--- config.mk ---
export PLATFORM = ihp-sg13g2
export DESIGN_NAME = control_byte_sender_flat
export DESIGN_NICKNAME = d
export VERILOG_FILES = /design/src/rtl/control_byte_sender_if.sv /design/src/rtl/control_byte_sender.sv /design/src/flat_wrapper.sv
export SDC_FILE = /design/constraint.sdc
export NUM_CORES = 1
export LEC_CHECK = 0
export BUFFER_PORTS_ARGS = -buffer_cell sg13g2_buf_2
export CELL_PAD_IN_SITES_DETAIL_PLACEMENT = 0
export CELL_PAD_IN_SITES_GLOBAL_PLACEMENT = 1
export CORE_ASPECT_RATIO = 2
export CORE_MARGIN = 20
export CORE_UTILIZATION = 40
export DETAILED_ROUTE_END_ITERATION = 16
export PLACE_DENSITY_LB_ADDON = 0.1
export SETUP_SLACK_MARGIN = 0.4
export SLEW_MARGIN = 25
export SYNTH_ARGS = -nofsm -noshare
export SYNTH_HDL_FRONTEND = slang
export SYNTH_SLANG_ARGS = --single-unit
--- constraint.sdc ---
create_clock -name clk -period 1.2 [get_ports clk]
set_clock_uncertainty 0.2 [all_clocks]
set_input_delay 0.06 -clock clk [delete_from_list [all_inputs] [get_ports clk]]
set_output_delay 0.06 -clock clk [all_outputs]
set_load 0.02 [all_outputs]
--- src/rtl/control_byte_sender_if.sv ---
// Request/byte-stream bundle between a host-side bridge, the byte sender and the control unit.
interface control_byte_sender_if #(
    parameter int unsigned n_blocks       = 256,
    parameter int unsigned reg_addr_width = 4,
    parameter int unsigned data_width     = 16,
    parameter int unsigned instr_width    = 32
);
    localparam int unsigned block_width = $clog2(n_blocks);

    logic                      req_valid;
    logic                      req_ready;
    logic [7:0]                req_cmd;
    logic [2:0]                req_fmt;
    logic [block_width-1:0]    req_block;
    logic [reg_addr_width-1:0] req_reg;
    logic [data_width-1:0]     req_data;
    logic [instr_width-1:0]    req_instr;
    logic [31:0]               req_delay;
    logic [7:0]                out_byte;
    logic                      out_ready;
    logic                      next;
    logic                      done;
    logic                      error;
    logic                      busy;

    // Requester / controller side
    modport master (
        output req_valid, req_cmd, req_fmt, req_block, req_reg, req_data, req_instr, req_delay, next,
        input  req_ready, out_byte, out_ready, done, error, busy
    );

    // Byte sender side
    modport slave (
        input  req_valid, req_cmd, req_fmt, req_block, req_reg, req_data, req_instr, req_delay, next,
        output req_ready, out_byte, out_ready, done, error, busy
    );
endinterface

--- src/rtl/control_byte_sender.sv ---
// Serializes one structured controller request into the command byte frame,
// paced by the out_ready/next handshake with a one-cycle gap between bytes.
// n_blocks must be at least 2 so the block field has a nonzero width.
module control_byte_sender #(
    parameter int unsigned n_blocks       = 256,
    parameter int unsigned reg_addr_width = 4,
    parameter int unsigned data_width     = 16,
    parameter int unsigned instr_width    = 32,
    parameter int unsigned timeout_cycles = 65535
) (
    input logic                 clk,
    input logic                 reset,
    control_byte_sender_if.slave bus
);
    localparam int unsigned DB    = data_width / 8;
    localparam int unsigned IB    = instr_width / 8;
    localparam int unsigned L_CMD = 1;
    localparam int unsigned L_BI  = 2 + IB;
    localparam int unsigned L_BR  = 3 + DB;
    localparam int unsigned L_DA  = 1 + DB;
    localparam int unsigned L_DD  = 5 + DB;
    localparam int unsigned M1    = (L_BI > L_BR) ? L_BI : L_BR;
    localparam int unsigned MAXB  = (M1 > L_DD) ? M1 : L_DD;
    localparam int unsigned FW    = 8 * MAXB;
    localparam int unsigned IDX_W = $clog2(MAXB + 1);
    localparam bit          TO_EN = (timeout_cycles != 0);
    localparam logic [31:0] TO_LAST = 32'((timeout_cycles == 0) ? 0 : timeout_cycles - 1);

    typedef enum logic [1:0] {IDLE, SEND, GAP} state_t;

    state_t           state;
    logic [FW-1:0]    frame;
    logic [IDX_W-1:0] idx;
    logic [IDX_W-1:0] last_idx;
    logic [31:0]      tcnt;

    logic [FW-1:0]    frame_c;
    logic [IDX_W-1:0] last_c;
    logic             fmt_ok_c;
    logic [7:0]       blk8_c;
    logic [7:0]       reg8_c;

    // Left-aligned frame image and last byte index for the request on the bus
    always_comb begin
        frame_c  = '0;
        last_c   = '0;
        fmt_ok_c = 1'b1;
        blk8_c   = 8'(bus.req_block);
        reg8_c   = 8'(bus.req_reg);
        case (bus.req_fmt)
            3'd0: begin
                frame_c[FW-1 -: 8] = bus.req_cmd;
                last_c = IDX_W'(L_CMD - 1);
            end
            3'd1: begin
                frame_c[FW-1 -: 16 + instr_width] = {bus.req_cmd, blk8_c, bus.req_instr};
                last_c = IDX_W'(L_BI - 1);
            end
            3'd2: begin
                frame_c[FW-1 -: 24 + data_width] = {bus.req_cmd, blk8_c, reg8_c, bus.req_data};
                last_c = IDX_W'(L_BR - 1);
            end
            3'd3: begin
                frame_c[FW-1 -: 8 + data_width] = {bus.req_cmd, bus.req_data};
                last_c = IDX_W'(L_DA - 1);
            end
            3'd4: begin
                frame_c[FW-1 -: 40 + data_width] = {bus.req_cmd, bus.req_data, bus.req_delay};
                last_c = IDX_W'(L_DD - 1);
            end
            default: fmt_ok_c = 1'b0;
        endcase
    end

    // The byte on the wire is always the top byte of the shifting frame
    assign bus.out_byte = frame[FW-1 -: 8];

    // Frame sequencer: accept, send/wait for next, one-cycle gap, timeout
    always_ff @(posedge clk) begin
        if (reset) begin
            state         <= IDLE;
            frame         <= '0;
            idx           <= '0;
            last_idx      <= '0;
            tcnt          <= '0;
            bus.req_ready <= 1'b1;
            bus.busy      <= 1'b0;
            bus.out_ready <= 1'b0;
            bus.done      <= 1'b0;
            bus.error     <= 1'b0;
        end else begin
            bus.done  <= 1'b0;
            bus.error <= 1'b0;
            case (state)
                IDLE: begin
                    if (bus.req_valid) begin
                        if (fmt_ok_c) begin
                            state         <= SEND;
                            frame         <= frame_c;
                            last_idx      <= last_c;
                            idx           <= '0;
                            tcnt          <= '0;
                            bus.out_ready <= 1'b1;
                            bus.req_ready <= 1'b0;
                            bus.busy      <= 1'b1;
                        end else begin
                            bus.error <= 1'b1;
                        end
                    end
                end
                SEND: begin
                    if (bus.next) begin
                        bus.out_ready <= 1'b0;
                        tcnt          <= '0;
                        if (idx == last_idx) begin
                            state         <= IDLE;
                            bus.done      <= 1'b1;
                            bus.req_ready <= 1'b1;
                            bus.busy      <= 1'b0;
                        end else begin
                            state <= GAP;
                            idx   <= idx + IDX_W'(1);
                            frame <= frame << 8;
                        end
                    end else if (TO_EN && (tcnt == TO_LAST)) begin
                        state         <= IDLE;
                        tcnt          <= '0;
                        bus.out_ready <= 1'b0;
                        bus.error     <= 1'b1;
                        bus.req_ready <= 1'b1;
                        bus.busy      <= 1'b0;
                    end else begin
                        tcnt <= tcnt + 32'd1;
                    end
                end
                GAP: begin
                    state         <= SEND;
                    bus.out_ready <= 1'b1;
                end
                default: begin
                    state         <= IDLE;
                    bus.out_ready <= 1'b0;
                    bus.req_ready <= 1'b1;
                    bus.busy      <= 1'b0;
                end
            endcase
        end
    end
endmodule

--- src/flat_wrapper.sv ---
// flat-port wrapper written by rule: the top's interface ports become plain ports
module control_byte_sender_flat 
#(
    parameter int unsigned n_blocks       = 256,
    parameter int unsigned reg_addr_width = 4,
    parameter int unsigned data_width     = 16,
    parameter int unsigned instr_width    = 32,
    parameter int unsigned timeout_cycles = 65535
)
  (clk, reset, bus_req_valid, bus_req_cmd, bus_req_fmt, bus_req_block, bus_req_reg, bus_req_data, bus_req_instr, bus_req_delay, bus_next, bus_req_ready, bus_out_byte, bus_out_ready, bus_done, bus_error, bus_busy);
  control_byte_sender_if #(.n_blocks(n_blocks), .reg_addr_width(reg_addr_width), .data_width(data_width), .instr_width(instr_width)) bus_i ();
  input logic clk;
  input logic reset;
  input wire logic [$bits(bus_i.req_valid)-1:0] bus_req_valid;
  input wire logic [$bits(bus_i.req_cmd)-1:0] bus_req_cmd;
  input wire logic [$bits(bus_i.req_fmt)-1:0] bus_req_fmt;
  input wire logic [$bits(bus_i.req_block)-1:0] bus_req_block;
  input wire logic [$bits(bus_i.req_reg)-1:0] bus_req_reg;
  input wire logic [$bits(bus_i.req_data)-1:0] bus_req_data;
  input wire logic [$bits(bus_i.req_instr)-1:0] bus_req_instr;
  input wire logic [$bits(bus_i.req_delay)-1:0] bus_req_delay;
  input wire logic [$bits(bus_i.next)-1:0] bus_next;
  output wire logic [$bits(bus_i.req_ready)-1:0] bus_req_ready;
  output wire logic [$bits(bus_i.out_byte)-1:0] bus_out_byte;
  output wire logic [$bits(bus_i.out_ready)-1:0] bus_out_ready;
  output wire logic [$bits(bus_i.done)-1:0] bus_done;
  output wire logic [$bits(bus_i.error)-1:0] bus_error;
  output wire logic [$bits(bus_i.busy)-1:0] bus_busy;
  assign bus_i.req_valid = bus_req_valid;
  assign bus_i.req_cmd = bus_req_cmd;
  assign bus_i.req_fmt = bus_req_fmt;
  assign bus_i.req_block = bus_req_block;
  assign bus_i.req_reg = bus_req_reg;
  assign bus_i.req_data = bus_req_data;
  assign bus_i.req_instr = bus_req_instr;
  assign bus_i.req_delay = bus_req_delay;
  assign bus_i.next = bus_next;
  assign bus_req_ready = bus_i.req_ready;
  assign bus_out_byte = bus_i.out_byte;
  assign bus_out_ready = bus_i.out_ready;
  assign bus_done = bus_i.done;
  assign bus_error = bus_i.error;
  assign bus_busy = bus_i.busy;
  control_byte_sender #(.n_blocks(n_blocks), .reg_addr_width(reg_addr_width), .data_width(data_width), .instr_width(instr_width), .timeout_cycles(timeout_cycles)) u_core (.clk(clk), .reset(reset), .bus(bus_i));
endmodule
==> key figures, run 1 <==
Global route
  – Initial antenna violation count: 0
  – Largest net degree at the start of global routing: 17
  – Total GRT Usage: 9.63%
  – Vias in the first global route: 6888
  – Metal2 usage: 28.0%
  – Layer carrying the most global-route usage: Metal2
  – First-pass GRT wire length: 47600 microns
  – Overflow after GRT: 0
  – Metal4 Use GR: 0.507%
  – Global Route Metal3 Usage: 12.1%

Yosys
  – FF+latch count, synth: 100
  – Post-synth top area share: 43.0%
  – Synth warn: 1
  – Mux cell area share after synthesis: 0.159%
  – Synth cell types: 34
  – Synth Instances: 771
  – Compound-Gate Fraction of Synth Area: 16.8%
  – Synth Cell Area: 11400 sq um
  – Largest family of logic cells by synthesized area: simple AND/OR/NAND/NOR gates
  – Sequential share of the synthesized area: 43.0%
  – Xor and xnor fraction of the mapped netlist area: 3.19%
  – Synth area leaders: dfrbpq_1, nor2_1, a21oi_1, a221oi_1, nand2_1
  – Simple-gate share of the synthesized area: 28.5%
  – Post-synth top area cell: dfrbpq_1
  – Mapped Avg Cell Area: 14.8 sq um

Timing
  – Final hold slack: -0.110 ns
  – Unrepaired setup endpoints after global routing: yes
  – Max-fanout violation count: 1
  – Post-layout min period: 1.45 ns
  – Slew Limit Headroom: 91.2%
  – Final setup TNS: -16.16 ns
  – Final Slew Violations: 0
  – Final hold vios: 46
  – Fmax: 690 MHz
  – Setup slack after layout: -0.250 ns
  – Final Cycle Share: 121%
  – Setup violators final: 97
  – Slew @ Worst Pin: 0.220 ns

Worst setup path
  – Crit end category: register
  – Critical Path Start Type: register
  – Peak fanout along the critical path: 7
  – Crit path DAT: 1.43 ns
  – Critical path class: register to register
  – CP required: 1.18 ns

Place
  – IO buf count: 119
  – Hpwl dp: 25000 microns
  – Post-placement cell area: 14600 sq um
  – RePlAce Congestion: 0.606
  – Dpl ws: -0.333 ns

Die
  – Die Wd: 159 microns
  – Core Region: 27900 sq um
  – Die height: 279 microns
  – Starting Density: 40.8%
  – Num tapcells: 0
  – IO Pins: 120
  – # rows: 62
  – Die Footprint: 44400 sq um

Clocking
  – Num CTS Buffers: 17
  – Clk sink count: 100
  – CTS tree: built
  – Root buffer cell: buf_8
  – Max Root-Sink Buffers: 2
  – H-tree levels: 4
  – Hold-fix buffers, CTS: 20
  – Later-pin clock latency in the skew report: 0.30 ns
  – CTS clk-pin slew, worst paths: 0.03 ns

Cells and area
  – Commonest non-fill, non-tap cell in the layout: buf_2
  – Layout area overhead: 51.3%
  – ANT cells: 0
  – Commonest cells after routing, fill and taps aside: buf_2, buf_1, tiehi
  – Share of layout cells above drive strength 1: 30.2%
  – Final instance area: 17200 sq um
  – Nets@finish: 1308

Route
  – Vias: 6905
  – Vias per cell: 5.69
  – DR pass1 iterations: 5
  – Routed Antenna Nets: 0
  – DRT Wirelength: 31200 microns
  – DR DRC count: 0
  – Average wire per standard cell: 25.7 microns
  – Initial DRC Count: 432

Outcome
  – Failing checks: negative hold slack, max-fanout violations, negative setup slack
  – Status: complete, but fails checks

Power
  – Peak VDD IR: 10.1 mV
  – Leakage: 0.787 uW
  – PD cells: 533 nW/um^2

Run
  – Max-Cap Viols: 0

Min path
  – Worst Hold Class: primary input to register
## synthesized netlist by cell type
cell and instances:
a21o_1 12, a21oi_1 65, a221oi_1 38, a22oi_1 14
and2_1 10, and3_1 3, and4_1 3, buf_1 43
buf_16 1, buf_2 22, buf_4 8, buf_8 3
dfrbpq_1 100, inv_1 35, mux2_1 1, nand2_1 73
nand2b_1 22, nand3_1 30, nand3b_1 17, nand4_1 23
nor2_1 100, nor2_2 3, nor2b_1 3, nor3_1 6
nor3_2 2, nor4_1 9, nor4_2 4, o21ai_1 52
or2_1 1, or3_1 39, or4_1 3, tiehi 1
xnor2_1 4, xor2_1 21
## routing by layer
metal | up-vias | wire length [microns]
Metal5 | - | 0
Metal4 | 0 | 1730
Metal3 | 241 | 11500
Metal2 | 3108 | 18000
Metal1 | 3556 | -
## repair_timing
item,4_1_cts,5_1_grt
endpoints found under the hold margin,71,43
pin swaps,74,33
gates resized for setup,141,32
endpoints found under the setup margin,113,113
setup buffers,28,14
## through the flow
| stage | util (%) | total power, uW | instances | hold slack, ns |
|---|---|---|---|---|
| 2_1_floorplan | - | 5300 | 870 | -0.0356 |
| 3_3_place_gp | 52.5 | 5770 | 1119 | 0.0405 |
| 3_5_place_dp | 52.5 | 5790 | 1120 | 0.0495 |
| 4_1_cts | 61.0 | 9200 | 1200 | -0.126 |
| 5_1_grt | 61.8 | 9480 | 1214 | -0.119 |
| 6_report | 61.8 | 9180 | 1214 | -0.110 |
## flip-flops by register name, indices dropped and copies added, names as in the netlist
signal,count
u_core.bus.busy,1
u_core.bus.done,1
u_core.bus.error,1
u_core.bus.req_ready,1
u_core.frame,56
u_core.idx,3
u_core.last_idx,3
u_core.state,2
u_core.tcnt,32
## kinds of logic (layout without fill, tap and decap cells)
logic type,after synthesis,after routing
flip-flops,100,100
XOR/XNOR,25,25
multiplexers,1,1
AO/OA/AOI/OAI,181,181
other,1,100
AND/OR/NAND/NOR,351,351
buffers and inverters,112,456
## power by group
part / total (uW) / internal, uW / switching [uW]
logic: 1350 / 709 / 640
clock network: 3110 / 2050 / 1050
registers: 4720 / 4670 / 50.2
total: 9180 / 7430 / 1740
## worst max-delay path, cell delays in order (launching register included)
cell and delay [ns]:
dfrbpq_2 0.19, xnor2_1 0.11, nand3_1 0.14, a22oi_1 0.15
buf_2 0.14, buf_16 0.09, buf_1 0.09, buf_8 0.08
or3_1 0.08, a21oi_2 0.06
## layout make-up
| cell class | count | area (sq um) |
|---|---|---|
| fill | 1534 | 10700 |
| multi-input combinational | 558 | 5960 |
| sequential | 100 | 4950 |
| timing repair buffer | 389 | 4570 |
| clock buffer | 20 | 771 |
| tie | 100 | 726 |
| inverter | 35 | 192 |
| clock inverter | 12 | 65.3 |
## worst paths after layout
check	end	slack, ns	depth (start not counted)	start
max reg2reg	u_core.frame[32]	-0.25	9	u_core.idx[0]
min	u_core.tcnt[31]	-0.11	4	reset
min reg2reg	u_core.frame[15]	0.10	2	u_core.frame[15]
max	u_core.frame[32]	-0.25	9	u_core.idx[0]
No activity file was read; power rests on OpenSTA's default activity.
==> run 2: changes to the inputs <==
--- a/config.mk
+++ b/config.mk
@@ -10,9 +10,10 @@
 export CELL_PAD_IN_SITES_GLOBAL_PLACEMENT = 1
 export CORE_ASPECT_RATIO = 2
 export CORE_MARGIN = 20
-export CORE_UTILIZATION = 40
+export CORE_UTILIZATION = 43
 export DETAILED_ROUTE_END_ITERATION = 16
 export PLACE_DENSITY_LB_ADDON = 0.1
+export REMOVE_ABC_BUFFERS = 1
 export SETUP_SLACK_MARGIN = 0.4
 export SLEW_MARGIN = 25
 export SYNTH_ARGS = -nofsm -noshare
==> constraint.sdc (replaced) <==
create_clock -name clk -period 1.6 [get_ports clk]
set_clock_uncertainty 0.2 [all_clocks]
set_input_delay 0.08 -clock clk [delete_from_list [all_inputs] [get_ports clk]]
set_output_delay 0.08 -clock clk [all_outputs]
set_load 0.02 [all_outputs]
==> key figures, run 2 (same netlist as run 1, synthesis figures left out) <==
Outcome
  – Status: complete, but fails checks
  – Failing checks: max-fanout violations

Clocking
  – CTS tree: built
  – Num CTS Buffers: 17 (unchanged)
  – Later-pin clock latency in the skew report: 0.29 ns (about the same)
  – Clk sink count: 100 (unchanged)
  – H-tree levels: 4 (unchanged)
  – Root buffer cell: buf_8
  – Max Root-Sink Buffers: 2 (unchanged)
  – CTS clk-pin slew, worst paths: 0.03 ns (about the same)

Min path
  – Worst Hold Class: primary input to register
  – Hold Crit Depth: 6 (+2)

Cells and area
  – Top flop regs: u_core.frame x56, u_core.tcnt x32
  – Final Util: 68.1% (+6.3 points)
  – Commonest cells after routing, fill and taps aside: buf_2, buf_1, tiehi
  – Final instance area: 17700 sq um (+2.8%)
  – Non-filler cells, final: 1234 (+1.6%)
  – Largest Register: u_core.frame
  – Max reg flops: 56 (unchanged)
  – Layout area overhead: 55.6%
  – Nets@finish: 1331 (+1.8%)
  – ANT cells: 0 (unchanged)
  – Commonest non-fill, non-tap cell in the layout: buf_2
  – Number of fill cells: 1226 (-20%)
  – Share of layout cells above drive strength 1: 29.3% (-0.98 points)

Power
  – Clk pwr share: 33.1% (-0.8 points)
  – Net Sw Power: 1300 uW (-25%)
  – Sequential Power Share: 51.0% (-0.4 points)
  – Peak VDD IR: 8.27 mV (-18%)
  – Leakage: 0.672 uW (-15%)
  – Int Power: 5630 uW (-24%)
  – Logic pwr share: 15.9% (+1.2 points)
  – Switch share: 18.8% (-0.20 points)
  – PD cells: 391 nW/um^2 (-27%)

Place
  – Post-placement cell area: 13500 sq um (-7.8%)
  – Dpl ws: 0.0139 ns (+0.346 ns)
  – IO buf count: 119 (unchanged)
  – Hpwl dp: 22500 microns (-10%)
  – RePlAce Congestion: 0.609 (+0.48%)
  – Placed cell count: 1036 (-7.5%)

Worst setup path
  – Crit end category: register
  – CP max stage delay: 0.20 ns (about the same)
  – Peak fanout along the critical path: 7 (unchanged)
  – Levels on crit path: 9 (unchanged)
  – Critical Path Most Common Cell: buf_8
  – Buf+Inv Stages, Crit Path: 5 (+1)
  – R2R depth: 9 (unchanged)
  – Max stage delay cell, worst path: dfrbpq_2
  – Crit path DAT: 1.42 ns (about the same)
  – CP required: 1.57 ns (+0.39 ns)
  – Crit-path cells: buf_8, inv_4, a221oi_1, buf_2, buf_8, buf_8, nand4_1, xor2_1, nor2_1
  – CP delay by family, top: buffers and inverters
  – Critical Path Start Type: register
  – Critical path class: register to register

Die
  – Core Region: 26000 sq um (-6.7%)
  – Die Wd: 155 microns (-2.7%)
  – Starting Density: 43.8% (+2.9 points)
  – IO Pins: 120 (unchanged)
  – Die Footprint: 41900 sq um (-5.6%)
  – # rows: 60 (-3.2%)
  – Die height: 270 microns (-3.0%)
  – Num tapcells: 0 (unchanged)

Global route
  – Largest net degree at the start of global routing: 17 (unchanged)
  – Initial antenna violation count: 0 (unchanged)
  – Overflow after GRT: 0 (unchanged)
  – Vias in the first global route: 7097 (+3.0%)
  – First-pass GRT wire length: 47900 microns (+0.56%)
  – Total GRT Usage: 10.1% (+0.46 points)

Route
  – Vias: 7192 (+4.2%)
  – DRT Wirelength: 31400 microns (+0.65%)
  – DR pass1 iterations: 4 (-1)
  – DR DRC count: 0 (unchanged)
  – Initial DRC Count: 490 (+13%)
  – Average wire per standard cell: 25.4 microns (-0.98%)
  – Routed Antenna Nets: 0 (unchanged)
  – Vias per cell: 5.83 (+2.5%)

Timing
  – Slew @ Worst Pin: 0.276 ns (+0.0565 ns)
  – Max-fanout violation count: 1 (unchanged)
  – Final hold vios: 0 (-100%)
  – Final Cycle Share: 90.6% (-30 points)
  – Setup slack after layout: 0.150 ns (+0.400 ns)
  – Unrepaired setup endpoints after global routing: yes
  – Slew Limit Headroom: 89.0% (-2.3 points)
  – Final Slew Violations: 0 (unchanged)
  – Post-layout min period: 1.45 ns (+0.0000170 ns)
  – Setup violators final: 0 (-100%)
  – Fmax: 690 MHz (about the same)

Run
  – Max-Cap Viols: 0 (unchanged)
==> run 2: cell types whose count changed in the layout (fill, tap and decap cells not counted), sizes merged <==
cell / previous run / this run
buf: 389 / 357
dlygate4sd3: 20 / 72
==> run 2: worst paths after layout <==
path / startpoint / endpoint / slack [ns]
max: u_core.state[0] / u_core.tcnt[23] / 0.15
min: bus_req_delay[27] / u_core.frame[27] / 0.02
max reg2reg: u_core.state[0] / u_core.tcnt[23] / 0.15
min reg2reg: u_core.frame[45] / u_core.frame[45] / 0.09
==> run 2: power by group through the flow <==
| stage | logic [uW] | clock network (uW) | registers (uW) |
|---|---|---|---|
| 5_1_grt | 1190 | 2420 | 3540 |
| 3_5_place_dp | 681 | 0 | 3560 |
| 4_1_cts | 961 | 2330 | 3530 |
| 2_1_floorplan | 316 | 0 | 3560 |
| 3_3_place_gp | 671 | 0 | 3560 |
| 6_report | 1100 | 2290 | 3540 |
==> run 2: per-stage QoR <==
stage | power (uW) | hold WS (ns) | TNS (ns)
detailed placement | 4240 | 0.0651 | 0
global placement | 4230 | 0.0649 | 0
floorplan | 3880 | -0.0673 | -92.54
CTS | 6830 | 0.00139 | 0
global route | 7150 | 0.0214 | 0
finish | 6930 | 0.0243 | 0
==> run 2: what timing repair did <==
item,in CTS,in global routing
pin swaps,126,88
gates resized for setup,152,86
hold buffers,72,0
setup buffers,75,22
endpoints found under the hold margin,58,0
cloned,0,0
setup endpoints to repair,95,99
==> run 2: cell type report <==
class | instances | area [sq um] | share of cell area (%)
inverters | 35 | 196 | 1.11
clock inverters | 12 | 65.3 | 0.369
repair buffers | 412 | 5040 | 28.5
tie cells | 100 | 726 | 4.10
flip-flops and latches | 100 | 4950 | 27.9
multi-input cells | 558 | 5990 | 33.8
clock buffers | 17 | 749 | 4.23
==> run 2: per-layer routing <==
| metal | part of all wire [%] | wire length (microns) | track usage (%) | up-vias |
|---|---|---|---|---|
| Metal2 | 56 | 17600 | 28.5 | 3264 |
| Metal4 | 6.5 | 2040 | 0.699 | 4 |
| Metal5 | 0.073 | 23 | 0 | - |
| Metal3 | 37 | 11700 | 13.0 | 324 |
| Metal1 | - | - | - | 3600 |
==> run 2: worst register-to-register path: stages (launching register included) <==
cell and delay [ns]:
dfrbpq_2 0.20, buf_8 0.09, inv_4 0.03, a221oi_1 0.15
buf_2 0.13, buf_8 0.10, buf_8 0.08, nand4_1 0.15
xor2_1 0.14, nor2_1 0.08
==> run 3: changes to the inputs <==
--- a/config.mk
+++ b/config.mk
@@ -10,11 +10,11 @@
 export CELL_PAD_IN_SITES_GLOBAL_PLACEMENT = 1
 export CORE_ASPECT_RATIO = 2
 export CORE_MARGIN = 20
-export CORE_UTILIZATION = 43
+export CORE_UTILIZATION = 45
 export DETAILED_ROUTE_END_ITERATION = 16
 export PLACE_DENSITY_LB_ADDON = 0.1
 export REMOVE_ABC_BUFFERS = 1
-export SETUP_SLACK_MARGIN = 0.4
+export SETUP_SLACK_MARGIN = 0.2
 export SLEW_MARGIN = 25
 export SYNTH_ARGS = -nofsm -noshare
 export SYNTH_HDL_FRONTEND = slang
==> key figures, run 3 (same netlist as run 1, synthesis figures left out) <==
Outcome
  – Status: complete, but fails checks
  – Failing checks: max-fanout violations

Cells and area
  – Largest Register: u_core.frame
  – Max reg flops: 56 (unchanged)
  – Commonest cells after routing, fill and taps aside: buf_2, buf_1, tiehi
  – ANT cells: 0 (unchanged)
  – Commonest non-fill, non-tap cell in the layout: buf_2
  – Number of fill cells: 1209 (-1.4%)
  – Top flop regs: u_core.frame x56, u_core.tcnt x32
  – Nets@finish: 1291 (-3.0%)
  – Storage cell area: 4940 sq um (-0.26%)
  – Final instance area: 16900 sq um (-4.5%)
  – Share of layout cells above drive strength 1: 26.2% (-3.0 points)
  – Multi-input logic area: 5840 sq um (-2.4%)
  – Layout area overhead: 48.6%

Timing
  – Final setup TNS: 0 ns (unchanged)
  – Post-layout min period: 1.47 ns (+0.0201 ns)
  – Max-fanout violation count: 1 (unchanged)
  – Fmax: 680 MHz (-1.4%)
  – Final hold slack: 0.0169 ns (-0.00738 ns)
  – Slew @ Worst Pin: 0.346 ns (+0.0697 ns)
  – Final Slew Violations: 0 (unchanged)
  – Final hold vios: 0 (unchanged)
  – Final Cycle Share: 91.9% (+1.3 points)
  – Slew Limit Headroom: 86.2% (-2.8 points)
  – Setup violators final: 0 (unchanged)
  – Unrepaired setup endpoints after global routing: yes
  – Setup slack after layout: 0.130 ns (-0.0201 ns)

Place
  – Dpl ws: 0.0472 ns (+0.0333 ns)
  – Hpwl dp: 22500 microns (+0.10%)
  – Post-placement cell area: 13400 sq um (-0.91%)
  – RePlAce Congestion: 0.618 (+1.4%)
  – IO buf count: 119 (unchanged)

Global route
  – Overflow after GRT: 0 (unchanged)
  – First-pass GRT wire length: 45100 microns (-5.9%)
  – Largest net degree at the start of global routing: 17 (unchanged)
  – Vias in the first global route: 6735 (-5.1%)
  – Initial antenna violation count: 0 (unchanged)
  – Total GRT Usage: 9.91% (-0.17 points)

Route
  – DRT Metal2 WL: 16800 microns (-4.7%)
  – Vias per cell: 5.80 (-0.54%)
  – DR pass1 iterations: 5 (+1)
  – Average wire per standard cell: 25.4 microns (about the same)
  – DRT Wirelength: 30300 microns (-3.3%)
  – Routed Antenna Nets: 0 (unchanged)
  – DR DRC count: 0 (unchanged)
  – Vias: 6921 (-3.8%)
  – Wire length on Metal3: 11500 microns (-1.4%)
  – WL Metal4: 2010 microns (-1.2%)
  – Initial DRC Count: 508 (+3.7%)

Power
  – PD cells: 404 nW/um^2 (+3.2%)
  – Power, Total: 6830 uW (-1.5%)
  – Leakage: 0.601 uW (-10%)
  – Peak VDD IR: 20.3 mV (+150%)

Die
  – Core Region: 24500 sq um (-5.8%)
  – Die Footprint: 40400 sq um (-3.6%)
  – Die height: 265 microns (-1.9%)
  – # rows: 58 (-3.3%)
  – Die Wd: 152 microns (-1.7%)
  – Num tapcells: 0 (unchanged)
  – IO Pins: 120 (unchanged)
  – Starting Density: 46.4% (+2.7 points)

Clocking
  – Later-pin clock latency in the skew report: 0.29 ns (about the same)
  – CTS tree: built
  – CTS clk-pin slew, worst paths: 0.03 ns (about the same)
  – Root buffer cell: buf_8
  – Max Root-Sink Buffers: 2 (unchanged)
  – H-tree levels: 4 (unchanged)
  – Clk sink count: 100 (unchanged)
  – Num CTS Buffers: 17 (unchanged)

Worst setup path
  – Crit end category: register
  – Critical path class: register to register
  – CP required: 1.57 ns (about the same)
  – Peak fanout along the critical path: 7 (unchanged)
  – Crit path DAT: 1.44 ns (+0.02 ns)
  – Critical Path Start Type: register

Run
  – Max-Cap Viols: 0 (unchanged)

Min path
  – Worst Hold Class: primary input to register
run 3: cell count changes in the layout (fill, tap and decap cells not counted), sizes merged:
cell | before | now
dlygate4sd3 | 72 | 69
buf | 357 | 320
run 3: what timing repair did:
action / 4_1_cts / 5_1_grt
gates resized for setup: 51 / 141
setup buffers: 23 / 43
gates cloned: 0 / 0
endpoints found under the hold margin: 67 / 0
setup endpoints to repair: 85 / 95
hold buffers: 70 / 0
pin swaps: 23 / 89
run 3: worst paths after layout:
kind	cells after the start	end	slack, ns	startpoint
setup / recovery	9	u_core.frame[40]	0.13	u_core.idx[1]
hold / removal	4	u_core.frame[35]	0.02	bus_req_data[3]
setup reg to reg	9	u_core.frame[40]	0.13	u_core.idx[1]
hold reg to reg	2	u_core.frame[32]	0.09	u_core.frame[32]
run 3: area by class of cell:
class | instances | share of cell area, %
clock buffer | 17 | 4.43
timing repair buffer | 372 | 26.0
clock inverter | 12 | 0.386
multi-input combinational | 558 | 34.5
sequential | 100 | 29.2
inverter | 35 | 1.16
tie | 100 | 4.29
run 3: critical path, cell delays in order (launching register included):
cell      delay (ns)
dfrbpq_2        0.20
xnor2_1         0.12
nand3_1         0.15
a22oi_1         0.14
buf_2           0.11
buf_8           0.09
buf_16          0.08
buf_8           0.06
nand2_1         0.09
a21oi_2         0.08
run 3: power by group:
group          switching, uW  internal (uW)
clock network            774           1520
registers               36.2           3500
logic                    463            537
run 3: stage by stage:
step | utilization (%) | cells
final | 69.0 | 1194
after global routing | 69.0 | 1194
after CTS | 64.2 | 1152
after detailed placement | 54.6 | 1030
after global placement | 54.6 | 1030
after floorplan | - | 793
run 3: metal layers:
metal / track usage (%) / up-vias / part of all wire [%]
Metal4: 0.861 / 4 / 6.6
Metal2: 27.5 / 3130 / 55
Metal5: 0 / - / 0.043
Metal1: - / 3505 / -
Metal3: 13.2 / 282 / 38
